[src/rtl/mem_stage_bus.sv]
// M-stage memory unit: decodes and checks a load/store, runs it over a req/ack
// bus shared by data memory and IO, and loads the M/W register when it completes.
// Optional build macro MEM_TIMEOUT_EN adds an ack timeout that reports DBE (code 7).
module mem_stage_bus #(
  parameter logic [31:0] DM_LIMIT = 32'h00003000,
  parameter logic [31:0] IO_BASE  = 32'h00007F00,
  parameter logic [31:0] IO_LIMIT = 32'h00007F20,
  parameter int          WAIT_MAX = 15
) (
  input  logic        Clk,
  input  logic        Reset,
  input  logic        op_valid_M,
  input  logic        op_load_M,
  input  logic        op_store_M,
  input  logic [1:0]  op_size_M,
  input  logic        op_sext_M,
  input  logic [31:0] addr_M,
  input  logic [31:0] wdata_M,
  input  logic        exc_in_M,
  output logic        bus_req,
  output logic        bus_we,
  output logic [29:0] bus_addr,
  output logic [3:0]  bus_be,
  output logic [31:0] bus_wdata,
  input  logic        bus_ack,
  input  logic [31:0] bus_rdata,
  output logic        stall_M,
  output logic        exc_M,
  output logic [4:0]  exc_code_M,
  output logic        valid_W,
  output logic [31:0] rdata_W
);

  typedef enum logic [1:0] {IDLE = 2'd0, WAIT = 2'd1, DONE = 2'd2} state_t;

  localparam logic [4:0] EXC_ADEL = 5'd4;
  localparam logic [4:0] EXC_ADES = 5'd5;
`ifdef MEM_TIMEOUT_EN
  localparam logic [4:0] EXC_DBE  = 5'd7;
  localparam int         CW       = $clog2(WAIT_MAX + 1);
  localparam logic [CW-1:0] CNT_LAST = CW'(WAIT_MAX - 1);
`endif

  state_t      state, state_next;
  logic        mem, in_dm, in_io, misalign, addr_err, accept;
  logic [3:0]  be_c;
  logic [31:0] wdata_c;
  logic [1:0]  size_q, off_q;
  logic        sext_q;
  logic [31:0] rdata_q;
`ifdef MEM_TIMEOUT_EN
  logic [CW-1:0] wait_cnt;
  logic          dbe_q, timeout;
`endif

  // Lane select and extension of a returned read word; size 3 behaves as word.
  function automatic logic [31:0] extend(input logic [31:0] w, input logic [1:0] size,
                                         input logic [1:0] off, input logic sext);
    logic [7:0]  b;
    logic [15:0] h;
    b = w[{off, 3'b000} +: 8];
    h = off[1] ? w[31:16] : w[15:0];
    case (size)
      2'd0:    extend = sext ? {{24{b[7]}}, b} : {24'b0, b};
      2'd1:    extend = sext ? {{16{h[15]}}, h} : {16'b0, h};
      default: extend = w;
    endcase
  endfunction

  // NOTE: every combinational output gets a default before any branch, so no
  // path leaves a signal unassigned and no latch is inferred.
  always_comb begin
    mem      = op_valid_M & (op_load_M | op_store_M) & ~exc_in_M;
    in_dm    = addr_M < DM_LIMIT;
    in_io    = (addr_M >= IO_BASE) && (addr_M < IO_LIMIT);
    misalign = ((op_size_M == 2'd1) && addr_M[0]) ||
               (op_size_M[1] && (addr_M[1:0] != 2'b00));
    addr_err = mem && (misalign || !(in_dm || in_io) ||
                       (op_store_M && in_io && !op_size_M[1]));

    be_c    = 4'b1111;
    wdata_c = wdata_M;
    case (op_size_M)
      2'd0: begin
        be_c    = 4'b0001 << addr_M[1:0];
        wdata_c = {4{wdata_M[7:0]}};
      end
      2'd1: begin
        be_c    = addr_M[1] ? 4'b1100 : 4'b0011;
        wdata_c = {2{wdata_M[15:0]}};
      end
      default: ;
    endcase
  end

  always_comb begin
    state_next = state;
    stall_M    = 1'b0;
    exc_M      = 1'b0;
    exc_code_M = 5'd0;
    accept     = 1'b0;
`ifdef MEM_TIMEOUT_EN
    timeout    = 1'b0;
`endif
    case (state)
      IDLE: begin
        if (addr_err) begin
          exc_M      = 1'b1;
          exc_code_M = op_store_M ? EXC_ADES : EXC_ADEL;
        end else if (mem) begin
          accept     = 1'b1;
          stall_M    = 1'b1;
          state_next = WAIT;
        end
      end
      WAIT: begin
        stall_M = 1'b1;
        if (bus_ack) begin
          state_next = DONE;
        end
`ifdef MEM_TIMEOUT_EN
        else if (wait_cnt == CNT_LAST) begin
          timeout    = 1'b1;
          state_next = DONE;
        end
`endif
      end
      DONE: begin
        // The instruction still sitting in M is the one just completed; it is not re-accepted.
        state_next = IDLE;
`ifdef MEM_TIMEOUT_EN
        if (dbe_q) begin
          exc_M      = 1'b1;
          exc_code_M = EXC_DBE;
        end
`endif
      end
      default: state_next = IDLE;
    endcase
    if (Reset) begin
      stall_M    = 1'b0;
      exc_M      = 1'b0;
      exc_code_M = 5'd0;
    end
  end

  // NOTE: sequential state uses non-blocking assignments so every register
  // samples pre-edge values regardless of statement order.
  always_ff @(posedge Clk) begin
    if (Reset) begin
      state     <= IDLE;
      bus_req   <= 1'b0;
      bus_we    <= 1'b0;
      bus_addr  <= '0;
      bus_be    <= '0;
      bus_wdata <= '0;
      valid_W   <= 1'b0;
      rdata_W   <= '0;
      size_q    <= '0;
      off_q     <= '0;
      sext_q    <= 1'b0;
      rdata_q   <= '0;
`ifdef MEM_TIMEOUT_EN
      wait_cnt  <= '0;
      dbe_q     <= 1'b0;
`endif
    end else begin
      state   <= state_next;
      valid_W <= 1'b0;
      case (state)
        IDLE: begin
          if (accept) begin
            bus_req   <= 1'b1;
            bus_we    <= op_store_M;
            bus_addr  <= addr_M[31:2];
            bus_be    <= be_c;
            bus_wdata <= wdata_c;
            size_q    <= op_size_M;
            off_q     <= addr_M[1:0];
            sext_q    <= op_sext_M;
`ifdef MEM_TIMEOUT_EN
            wait_cnt  <= '0;
            dbe_q     <= 1'b0;
`endif
          end
        end
        WAIT: begin
          if (bus_ack) begin
            bus_req <= 1'b0;
            rdata_q <= bus_we ? 32'd0 : extend(bus_rdata, size_q, off_q, sext_q);
          end
`ifdef MEM_TIMEOUT_EN
          else if (timeout) begin
            bus_req <= 1'b0;
            dbe_q   <= 1'b1;
          end else begin
            wait_cnt <= wait_cnt + 1'b1;
          end
`endif
        end
        DONE: begin
`ifdef MEM_TIMEOUT_EN
          if (!dbe_q) begin
            valid_W <= 1'b1;
            rdata_W <= rdata_q;
          end
`else
          valid_W <= 1'b1;
          rdata_W <= rdata_q;
`endif
        end
        default: ;
      endcase
    end
  end

endmodule

[config.mk]
export PLATFORM = asap7
export DESIGN_NAME = mem_stage_bus
export DESIGN_NICKNAME = d
export VERILOG_FILES = /design/src/rtl/mem_stage_bus.sv
export SDC_FILE = /design/constraint.sdc
export NUM_CORES = 1
export LEC_CHECK = 0
export BUFFER_PORTS_ARGS = -buffer_cell BUFx2_ASAP7_75t_R
export CORE_ASPECT_RATIO = 1.4
export CORE_MARGIN = 1.5
export CORE_UTILIZATION = 51
export CORNER = BC
export CTS_CLUSTER_DIAMETER = 50
export DETAILED_ROUTE_END_ITERATION = 10
export GPL_TIMING_DRIVEN = 0
export PLACE_DENSITY_LB_ADDON = 0.3
export SKIP_LAST_GASP = 1
export SLEW_MARGIN = 25
export SYNTH_ARGS = -nofsm -noshare
export SYNTH_HDL_FRONTEND = slang
export SYNTH_SLANG_ARGS = --single-unit
[constraint.sdc]
# times in ps, capacitances in fF
create_clock -name Clk -period 490 [get_ports Clk]
set_input_delay 24.5 -clock Clk [delete_from_list [all_inputs] [get_ports Clk]]
set_output_delay 24.5 -clock Clk [all_outputs]
set_load 0.5 [all_outputs]
==> results by group, run 1 <==
Outcome
  • Outcome: finished clean

Yosys
  • Mapped Area: roughly 95 sq um
  • Number of synthesized register bits: 140
  • Count of distinct cell types in the synthesized netlist: 26
  • Register area share after synthesis: approximately 43%
  • Cell count after synthesis: 759
  • Syn_area_per_cell: about 0.13 sq um
  • Number of synthesis warnings: 1

Global route
  • Maximum number of pins on one net before global-route repair: 17
  • GRT Util Overall: a little over a tenth
  • Vias in the first global route: around 7,500
  • Global route total overflow: 0
  • Global-route wire length before repair: ~3800 microns

Detailed routing
  • Violation count after the first detailed-route iteration: 150
  • DRC: 0
  • First drt pass iteration count: 4
  • Routed wire length: around 2500 microns
  • M3 WL: 1260 microns
  • Wirelength per Cell: approximately 2.1 microns
  • Number of routed nets with antenna violations: 0
  • Routed M2 length: 831 microns
  • Routed via count divided by cell count: between 6 and 7
  • M4 WL post-DR: between 300 and 400 microns
  • Vias: between 7,000 and 8,000

Floorplan
  • Row cnt: 59
  • Overall die width: 14.5 microns
  • Number of ports placed on the die boundary: 214
  • Starting density of the core: between 50% and 60%
  • Height of the die: roughly 19 microns
  • Core Region: 183 sq um
  • Die Outline Area: approximately 280 sq um

STA
  • Final hold violation count: 0
  • Min Hold Slack: between 1 and 1.5 ps
  • Worst-case headroom to the max-slew limit: between 70 and 80%
  • Minimum clock period after layout: ~230 ps
  • Worst Tran Pin Value: approximately 72 ps
  • Setup Total Neg Slack: 0 ps
  • Final setup skew: 3.67 ps
  • Final setup slack of the worst path: ~260 ps
  • Final Cycle Share: roughly 48%
  • Total of endpoints with negative setup slack in the final report: 0
  • Slew Limit Fails: 0
  • Setup repair after global routing missed its margin: false
  • Highest Clock Rate: roughly 4300 MHz

Power and ir drop
  • Total power of the final layout: ~1.0 mW
  • Pwr Density: 8000 mW/mm^2
  • Leakage component of the power: approximately 85 nW
  • Peak supply drop: 3110 uV

Placed design
  • # placed instances: ~1,100
  • Final weighted congestion of routability-driven global placement: approximately 0.6
  • Post-DP HPWL: about 2000 microns
  • # port buffers: around 210
  • Worst setup timing slack at the placement stage: 237 ps
  • Area after detailed placement: approximately 110 sq um

Layout
  • Finished Cell Area: around 130 sq um
  • Layout overhead on the synthesized area: 34.0%
  • Final std cells w/o fill: ~1,200
  • Layout Utilization: 69.5%
  • Diodes inserted: 0
  • Number of fillers in the final layout: 972
  • Final #Nets: roughly 1,200
  • Fraction of layout cells with a size suffix above 1: 52.3%

Worst setup path
  • WP data required: approximately 470 ps
  • Kind of launch point of the worst setup path: primary input
  • Top fanout value on the critical path: 9
  • Critical Path AT: about 210 ps
  • Type of element capturing the critical path: output port
  • Start-to-end type of the worst setup path: primary input to output port

Clock tree
  • Num CTS Buffers: 17
  • Maximum number of buffers from clock root to sink: 2
  • CTS clock-pin slew for the worst setup and hold paths: 12 ps
  • Number of sinks on the clock net: between 100 and 150
  • H-tree depth reported by CTS: 4
  • Post-CTS setup repair buffer count: 0
  • CTS Root Cell: BUFx4
  • Clock network latency to the later pin of the worst-skew pair: a little over 60 ps
  • Clock tree from TritonCTS: built

Min path
  • Type of the tightest min-delay check: primary input to flip-flop

Run
  • Max-cap violations: 0
==> cells by family (layout without fill, tap and decap cells) <==
group / after synthesis / count (layout) / share of synthesized area [%]
other: 1 / 3 / 0.0460
AOI/OAI and AO/OA: 221 / 221 / 27.3
buffers and inverters: 203 / 534 / 11.7
DFF: 140 / 140 / 42.9
and+or+nand+nor: 194 / 194 / 18.1
==> registers in the layout (all words and copies together) (netlist names) <==
register,cells
rdata_W,32
rdata_q,32
valid_W,1
state,2
bus_be,4
off_q,2
bus_we,1
bus_addr,30
size_q,2
bus_wdata,32
sext_q,1
bus_req,1
==> worst max-delay path, stage by stage <==
cell and delay [ps]:
BUFx2 11, BUFx2 19, OR2x2 20, BUFx6f 15, AO21x1 15, OR4x1 30
OR2x2 20, AND5x1 22, AND2x2 17, BUFx2 13
==> worst paths after layout <==
kind / startpoint / slack (ps) / endpoint / depth (start not counted)
max: op_size_M[0] / 256 / exc_code_M[0] / 10
min: bus_rdata[21] / 1 / rdata_q[21] / 5
max reg2reg: off_q[1] / 259 / rdata_q[25] / 8
min reg2reg: rdata_q[19] / 37 / rdata_q[19] / 1
==> routing by layer <==
layer | track usage (%) | part of all wire (%) | vias up
M7 | 0 | 0 | -
M2 | 20.0 | 33 | 4061
M4 | 5.72 | 12 | 106
M1 | - | - | 3153
M3 | 23.6 | 50 | 500
M5 | 3.31 | 4.1 | 0
M6 | 0 | 0 | 0
==> cell usage after synthesis <==
cell type / count / area, sq um
INVx1: 144 / 6.30
DFFHQNx1: 140 / 40.8
NAND2x1: 86 / 7.52
OA211x2: 83 / 9.68
AND2x2: 60 / 5.25
BUFx2: 46 / 3.35
AO21x1: 39 / 3.41
OAI22x1: 32 / 4.67
OA21x2: 26 / 2.65
AND3x1: 22 / 1.92
AOI21x1: 17 / 1.98
NOR2x1: 11 / 0.962
AO221x1: 8 / 1.17
BUFx3: 8 / 0.700
AO32x1: 7 / 0.816
OA222x2: 7 / 1.22
BUFx6f: 5 / 0.729
OR2x2: 5 / 0.437
OR4x1: 5 / 0.510
OR5x1: 2 / 0.233
AND5x1: 1 / 0.117
AOI211x1: 1 / 0.175
AOI22x1: 1 / 0.146
NAND3x1: 1 / 0.160
OR3x1: 1 / 0.0875
TIELOx1: 1 / 0.0437
==> area by class of cell <==
cell class                 count  area (sq um)  area share, %
buffer                        59          4.78           3.75
clock buffer                  21          4.71           3.70
clock inverter                11          2.32           1.82
inverter                     144          6.30           4.94
multi-input combinational    415          43.1           33.8
sequential                   140          40.8           32.0
tap                          118          3.44           2.70
tie                            3         0.131          0.103
timing repair buffer         299          21.8           17.1
==> report_power, final <==
group | switching [mW] | internal (mW)
registers | 0.000000145 | 0.431
logic | 0.0369 | 0.0449
clock network | 0.212 | 0.295
total | 0.249 | 0.771
==> placed cells by master (no fill, tap or decap) <==
cell / instances
BUFx2: 345
INVx1: 144
DFFHQNx1: 140
NAND2x1: 86
OA211x2: 83
AND2x2: 60
AO21x1: 39
OAI22x1: 32
OA21x2: 26
AND3x1: 22
AOI21x1: 17
BUFx10: 16
NOR2x1: 11
BUFx3: 8
AO221x1: 8
OA222x2: 7
AO32x1: 7
OR4x1: 5
OR2x2: 5
BUFx6f: 5
INVx6: 5
TIELOx1: 3
OR5x1: 2
BUFx24: 2
BUFx12: 2
CKINVDCx6p67: 2
CKINVDCx5p33: 2
AOI211x1: 1
AND5x1: 1
OR3x1: 1
NAND3x1: 1
AOI22x1: 1
BUFx4: 1
INVx3: 1
CKINVDCx8: 1
==> repair_timing <==
item,CTS,global route
hold endpoints to repair,65,2
hold buffers,88,2
gates resized for setup,0,0
Note: power is estimated with default switching activity, not from simulation.
==> run 2: changes to the inputs <==
--- a/config.mk
+++ b/config.mk
@@ -5,6 +5,7 @@
 export SDC_FILE = /design/constraint.sdc
 export NUM_CORES = 1
 export LEC_CHECK = 0
+export ABC_AREA = 1
 export BUFFER_PORTS_ARGS = -buffer_cell BUFx2_ASAP7_75t_R
 export CORE_ASPECT_RATIO = 1.4
 export CORE_MARGIN = 1.5
==> constraint.sdc (replaced) <==
# times in ps, capacitances in fF
create_clock -name Clk -period 215 [get_ports Clk]
set_input_delay 10.75 -clock Clk [delete_from_list [all_inputs] [get_ports Clk]]
set_output_delay 10.75 -clock Clk [all_outputs]
set_load 0.5 [all_outputs]
==> run 2 against run 1 <==
  * Sequential power is 130% higher
  * Total power up 140%
  * Critical endpoint is now rdata_q[13]
  * Largest power group unchanged
  * Worst hold slack improved by 1.3 ps
  * First-iteration DRC count down 2.7%
  * Clock skew is 0.34 ps lower
  * Worst setup slack worse by 250 ps
==> results by group, run 2 <==
Placed design
  • Final weighted congestion of routability-driven global placement: 0.552 (-5.8%)
  • # port buffers: 208 (-0.48%)
  • # placed instances: 1,243 (+14%)
  • Worst setup timing slack at the placement stage: 1.30 ps (-235 ps)
  • Post-DP HPWL: 2050 microns (+4.5%)

Layout
  • Area used by sequential logic in the layout: 40.8 sq um (unchanged)
  • Diodes inserted: 0 (unchanged)
  • Fraction of layout cells with a size suffix above 1: 49.6% (-2.6 points)
  • Layout Utilization: 73.3% (+3.8 points)
  • Final std cells w/o fill: 1,540 (+27%)
  • Area taken by multi-input logic gates: 55.2 sq um (+28%)
  • Leading cell type in the layout, fill and taps excluded: BUFx2
  • Regs by FF count: bus_wdata x32, rdata_W x32, rdata_q x32
  • Most used cells in the layout excluding fill and tap cells: BUFx2 (503), INVx1 (153), DFFHQNx1 (140), NAND2x1 (102)
  • Final #Nets: 1,508 (+27%)
  • Number of fillers in the final layout: 992 (+2.1%)
  • Layout overhead on the synthesized area: 41.1%

Worst setup path
  • CP peak stage delay: 42 ps (+12 ps)
  • Kind of launch point of the worst setup path: flip-flop
  • Most common cell type on the critical path: NOR2x1
  • FF-to-FF path depth: 7 (-1)
  • Crit Reg-Reg Startpoint: state[1]
  • Start-to-end type of the worst setup path: flip-flop to flip-flop
  • Top fanout value on the critical path: 10 (+1)
  • WP data required: 265 ps (-201 ps)
  • Type of element capturing the critical path: flip-flop
  • Highest-delay cell along the critical path: DFFHQNx1
  • Cell breakdown of the critical path: INVx1 -> NOR2x1 -> NAND2x1 -> NOR2x1 -> BUFx3 -> OAI21x1 -> AOI21x1
  • Terminus of the critical flop-to-flop path: rdata_q[13]
  • Critical Path AT: 258 ps (+49 ps)
  • Register-to-register setup slack: 7 ps (-252 ps)

Yosys
  • Cell with the most instances after synthesis: INVx1
  • Commonest cells in the netlist: INVx1 (153), DFFHQNx1 (140), NAND2x1 (102), AND2x2 (93), NOR2x1 (93)
  • Mapped Area: 109 sq um (+14%)
  • Share of the synthesized area in the top cell type: 37.5% (-5.4 points)
  • Count of distinct cell types in the synthesized netlist: 31 (+19%)
  • Largest area contributor in the synthesized netlist: DFFHQNx1
  • Predominant post-synthesis flop cell: DFFHQNx1
  • Number of synthesis warnings: 1 (unchanged)
  • Cell count after synthesis: 907 (+19%)
  • Number of synthesized register bits: 140 (unchanged)
  • Syn_area_per_cell: 0.120 sq um (-4.2%)
  • Register area share after synthesis: 37.5% (-5.4 points)
  • Synth top area cells: DFFHQNx1 (38%), OAI21x1 (9.4%), NAND2x1 (8.2%)
  • Fraction of registers with async set/reset: 0% (unchanged)

STA
  • Setup Total Neg Slack: 0 ps (unchanged)
  • Final hold violation count: 0 (unchanged)
  • Final setup slack of the worst path: 6.93 ps (-249 ps)
  • Worst Tran Pin Value: 70.4 ps (-1.76 ps)
  • Highest Clock Rate: between 4000 and 5000 MHz
  • Final setup skew: 3.32 ps (-0.343 ps)
  • Slew Limit Fails: 0 (unchanged)
  • Minimum clock period after layout: 208 ps
  • Worst-case headroom to the max-slew limit: 78.0% (+0.55 points)
  • Setup repair after global routing missed its margin: false
  • Total of endpoints with negative setup slack in the final report: 0 (unchanged)
  • Final Cycle Share: between 90% and 100%
  • Min Hold Slack: 2.74 ps (+1.33 ps)

Min path
  • Worst Hold Path Cells: 6 (+1)
  • Type of the tightest min-delay check: primary input to flip-flop
  • Sink of the worst hold path: bus_addr[6]
  • Start point of the worst min-delay path: addr_M[8]

Clock tree
  • H-tree depth reported by CTS: 4 (unchanged)
  • Clock network latency to the later pin of the worst-skew pair: 63 ps (about the same)
  • CTS Root Cell: BUFx4
  • Clock tree from TritonCTS: built
  • Maximum number of buffers from clock root to sink: 2 (unchanged)
  • Number of sinks on the clock net: 140 (unchanged)
  • CTS clock-pin slew for the worst setup and hold paths: 12 ps (about the same)
  • Num CTS Buffers: 17 (unchanged)

Floorplan
  • Row cnt: 63 (+6.8%)
  • Overall die width: 15.3 microns (+5.5%)
  • Core Region: 209 sq um (+14%)
  • Die Outline Area: 311 sq um (+12%)
  • Starting density of the core: 52.0% (+0.073 points)
  • Number of ports placed on the die boundary: 214 (unchanged)
  • Height of the die: 20.3 microns (+5.9%)

Power and ir drop
  • Pwr Density: 15,800 mW/mm^2 (+98%)
  • Peak supply drop: 8060 uV (+160%)
  • Leakage component of the power: 103 nW (+21%)

Global route
  • Maximum number of pins on one net before global-route repair: 17 (unchanged)
  • Global route total overflow: 0 (unchanged)
  • Global-route wire length before repair: 4610 microns (+21%)
  • Vias in the first global route: 9,328 (+24%)
  • GRT Util Overall: 11.7% (+0.91 points)

Detailed routing
  • First drt pass iteration count: 4 (unchanged)
  • Routed via count divided by cell count: 6.09 (-5.8%)
  • DRC: 0 (unchanged)
  • Vias: 9,380 (+20%)
  • Wirelength per Cell: 1.92 microns (-7.4%)
  • Violation count after the first detailed-route iteration: 146 (-2.7%)
  • Number of routed nets with antenna violations: 0 (unchanged)
  • Routed wire length: 2960 microns (+18%)

Outcome
  • Outcome: finished clean

Run
  • Max-cap violations: 0 (unchanged)
[run 2: final cells by class]
class / count / area share [%]
tap: 126 / 2.39
timing repair buffer: 475 / 22.7
sequential: 140 / 26.6
tie: 3 / 0.0855
clock buffer: 23 / 3.40
inverter: 156 / 4.50
multi-input combinational: 551 / 35.9
buffer: 58 / 3.87
clock inverter: 8 / 0.513
[run 2: worst max path at each step]
stage	from	end	slack, ps	cells after the start
finish	state[1]	rdata_q[13]	7	7
global route	state[1]	exc_code_M[2]	0.1	5
CTS	state[1]	bus_addr[8]	0.9	10
detailed placement	state[1]	rdata_q[11]	1	7
global placement	state[1]	rdata_q[11]	1	7
floorplan	size_q[1]	rdata_q[22]	21	8
[run 2: cell families (layout without fill, tap and decap cells)]
logic type | Yosys count | count (layout) | share of synthesized area (%)
AND/OR/NAND/NOR | 328 | 328 | 27.5
AO/OA/AOI/OAI | 223 | 223 | 23.2
buffers and inverters | 215 | 720 | 11.8
flip-flops | 140 | 140 | 37.5
other | 1 | 3 | 0.0402
[run 2: stage by stage]
stage | cell area (sq um) | total power [mW]
2_1_floorplan | 109 | 1.13
3_3_place_gp | 128 | 1.20
3_5_place_dp | 128 | 1.20
4_1_cts | 153 | 2.43
5_1_grt | 154 | 2.47
6_report | 154 | 2.43
[run 2: critical path: cells and delay by family (launching register included)]
family,cells,cell delay [ps]
simple gates,3,74
flops,1,42
buf+inv,2,45
compound gates,2,25
[run 2: report_power, final]
| part | switching [mW] | total, mW | internal (mW) |
|---|---|---|---|
| clock | 0.437 | 1.16 | 0.720 |
| sequential | 0.000000320 | 0.983 | 0.983 |
| combinational | 0.134 | 0.289 | 0.155 |
| total | 0.570 | 2.43 | 1.86 |
[run 2: routing by layer]
metal | wire [microns] | up-vias | track usage, %
M1 | - | 3809 | -
M2 | 896 | 4819 | 20.7
M3 | 1610 | 598 | 27.1
M4 | 291 | 154 | 4.35
M5 | 166 | 0 | 4.48
M6 | 0 | 0 | 0
M7 | 0 | - | 0
[run 2: timing repair]
item,in CTS,in global routing
gates cloned,0,1
pin swaps,2,3
endpoints found under the hold margin,91,1
setup endpoints to repair,3,60
gates resized for setup,3,3
setup buffers,3,8
hold buffers,254,1
==> run 3: changes to the inputs <==
--- a/config.mk
+++ b/config.mk
@@ -14,7 +14,8 @@
 export CTS_CLUSTER_DIAMETER = 50
 export DETAILED_ROUTE_END_ITERATION = 10
 export GPL_TIMING_DRIVEN = 0
-export PLACE_DENSITY_LB_ADDON = 0.3
+export PLACE_DENSITY = 0.78
+export SETUP_SLACK_MARGIN = 20.0
 export SKIP_LAST_GASP = 1
 export SLEW_MARGIN = 25
 export SYNTH_ARGS = -nofsm -noshare
==> run 3 against run 2 <==
  * Cell area increased by 2.6%
  * Non-clock buffer count grew 7
  * Wire length up 7.6%
  * Critical endpoint is now exc_code_M[2]
  * Sequential power hardly changed
  * Via count rose by 3.0%
  * Clock skew grew 1.9 ps
  * Global-route usage increased by 0.44 points
  * Cell count is 0.52% higher
  * Worst hold slack worse by 1.2 ps
  * Worst setup slack got worse by 3.1 ps
  * Total power grew 1.6%
  * Highest routed layer unchanged
  * Critical path depth shrank 1
==> results by group, run 3 (synthesized netlist as in run 2, its figures left out) <==
Outcome
  • Outcome: finished clean

STA
  • Worst Tran Pin Value: 63.9 ps (-6.53 ps)
  • Final Cycle Share: 98.2% (+1.5 points)
  • Total of endpoints with negative setup slack in the final report: 0 (unchanged)
  • Final hold violation count: 0 (unchanged)
  • Minimum clock period after layout: 211 ps (+3.12 ps)
  • Worst-case headroom to the max-slew limit: 80.0% (+2.0 points)
  • Setup repair after global routing missed its margin: true
  • Final setup slack of the worst path: 3.81 ps (-3.12 ps)
  • Highest Clock Rate: 4740 MHz (-1.5%)
  • Final setup skew: 5.27 ps (+1.95 ps)
  • Slew Limit Fails: 0 (unchanged)

Worst setup path
  • Start-to-end type of the worst setup path: flip-flop to output port
  • Cell breakdown of the critical path: AND2x2 -> AND4x1 -> BUFx6f -> AND3x4 -> BUFx3 -> BUFx3
  • Highest-delay cell along the critical path: DFFHQNx1
  • CP bufs+invs: 3 (+1)
  • Most common cell type on the critical path: BUFx3
  • Top fanout value on the critical path: 3 (-7)
  • Critical Path AT: 200 ps (-57 ps)
  • WP data required: 204 ps (-60 ps)
  • Kind of launch point of the worst setup path: flip-flop
  • Critical path's top delay family: simple AND/OR/NAND/NOR gates
  • CP peak stage delay: 40 ps (-2 ps)
  • Type of element capturing the critical path: output port

Detailed routing
  • Routed via count divided by cell count: 6.24 (+2.5%)
  • Routed wire length: 3180 microns (+7.6%)
  • DRC: 0 (unchanged)
  • Vias: 9,662 (+3.0%)
  • Wirelength per Cell: 2.06 microns (+7.0%)
  • Violation count after the first detailed-route iteration: 152 (+4.1%)
  • Number of routed nets with antenna violations: 0 (unchanged)
  • First drt pass iteration count: 4 (unchanged)

Layout
  • Layout Utilization: 75.2% (+1.9 points)
  • Diodes inserted: 0 (unchanged)
  • Fraction of layout cells with a size suffix above 1: 50.6% (+0.92 points)
  • Regs by FF count: bus_wdata x32, rdata_W x32, rdata_q x32
  • Leading cell type in the layout, fill and taps excluded: BUFx2
  • Final std cells w/o fill: 1,548 (+0.52%)
  • Most used cells in the layout excluding fill and tap cells: BUFx2 (478), INVx1 (152), DFFHQNx1 (139), NAND2x1 (99), AND2x2 (92)
  • Final #Nets: 1,516 (+0.53%)
  • Layout overhead on the synthesized area: 44.7%

Clock tree
  • H-tree depth reported by CTS: 4 (unchanged)
  • CTS clock-pin slew for the worst setup and hold paths: 13 ps (about the same)
  • Clock tree from TritonCTS: built
  • Clock network latency to the later pin of the worst-skew pair: 65 ps (+2 ps)
  • Number of sinks on the clock net: 140 (unchanged)
  • Num CTS Buffers: 17 (unchanged)
  • CTS Root Cell: BUFx4
  • Maximum number of buffers from clock root to sink: 2 (unchanged)

Run
  • Max-cap violations: 0 (unchanged)

Power and ir drop
  • Peak supply drop: 9720 uV (+21%)
  • Pwr Density: 15,700 mW/mm^2 (-0.98%)
  • Total power of the final layout: 2.47 mW (+1.6%)
  • Leakage component of the power: 111 nW (+8.3%)

Floorplan
  • Row cnt: 63 (unchanged)
  • Height of the die: 20.3 microns (unchanged)
  • Overall die width: 15.3 microns (unchanged)
  • Core Region: 209 sq um (unchanged)
  • Die Outline Area: 311 sq um (unchanged)
  • Starting density of the core: 52.0% (unchanged)
  • Number of ports placed on the die boundary: 214 (unchanged)

Placed design
  • # placed instances: 1,243 (unchanged)
  • Post-DP HPWL: 2080 microns (+1.2%)
  • Worst setup timing slack at the placement stage: 2.01 ps (+0.711 ps)
  • Final weighted congestion of routability-driven global placement: 0.568 (+2.8%)
  • # port buffers: 208 (unchanged)

Global route
  • M3 Resource Use GR: 27.5% (+0.39 points)
  • GRT Util Overall: 12.2% (+0.44 points)
  • Global route hottest layer: M3
  • Global route total overflow: 0 (unchanged)
  • M2 global-route usage: 22.2% (+1.4 points)
  • Maximum number of pins on one net before global-route repair: 17 (unchanged)
  • Global-route wire length before repair: 4740 microns (+2.7%)
  • M4 GRT Util: 5.35% (+1.0 points)
  • Vias in the first global route: 9,233 (-1.0%)

Min path
  • Type of the tightest min-delay check: primary input to flip-flop
[run 3: cell types whose count changed in the layout (fill, tap and decap cells not counted), moves of 4 or more]
cell / delta
BUFx2: -25
BUFx6f: +14
BUFx3: +11
BUFx12f: +7
BUFx12: +4
INVx6: -4
[run 3: power breakdown]
part | internal [mW] | total [mW] | switching (mW)
clock | 0.773 | 1.19 | 0.413
sequential | 0.983 | 0.983 | 0.000000324
combinational | 0.158 | 0.298 | 0.139
total | 1.91 | 2.47 | 0.552
[run 3: path summary, 6_finish.rpt]
kind,startpoint,to,slack (ps),cells after the start
hold reg to reg,bus_addr[29],bus_addr[29],42,2
setup / recovery,state[1],exc_code_M[2],4,6
hold / removal,bus_rdata[22],rdata_q[22],1,6
setup reg to reg,state[1],bus_wdata[20],4,10
[run 3: what timing repair did]
action,CTS,global route
hold endpoints to repair,91,4
pin swaps,4,4
resized for setup,18,59
setup buffers,4,19
endpoints found under the setup margin,104,88
gates cloned,2,8
hold buffers,237,4
[run 3: routing by layer]
layer | vias up | routed length, microns
M1 | 3825 | -
M2 | 5022 | 976
M3 | 676 | 1700
M4 | 139 | 363
M5 | 0 | 141
M6 | 0 | 0
M7 | - | 0
[run 3: worst reg2reg max path, delay by kind of cell (launching register included)]
family	cells	stage delay (ps)
simple gates	5	83
buf+inv	5	79
flops	1	40
[run 3: through the flow]
stage | instance area (sq um) | hold slack [ps] | TNS [ps]
after floorplan | 109 | 13.4 | 0
after detailed placement | 128 | 26.7 | 0
after global placement | 128 | 26.7 | 0
after CTS | 152 | 0.216 | 0
after global routing | 157 | 0.412 | -3.99
final | 157 | 1.50 | 0
[run 3: cell type report]
cell class | instances | area (sq um)
Inverter | 156 | 6.93
Multi-Input combinational cell | 552 | 56.0
Buffer | 59 | 6.93
Clock inverter | 5 | 0.394
Sequential cell | 140 | 40.8
Clock buffer | 26 | 5.76
Tie cell | 3 | 0.131
Fill cell | 939 | 51.9
Timing Repair Buffer | 481 | 36.9
Tap cell | 126 | 3.67
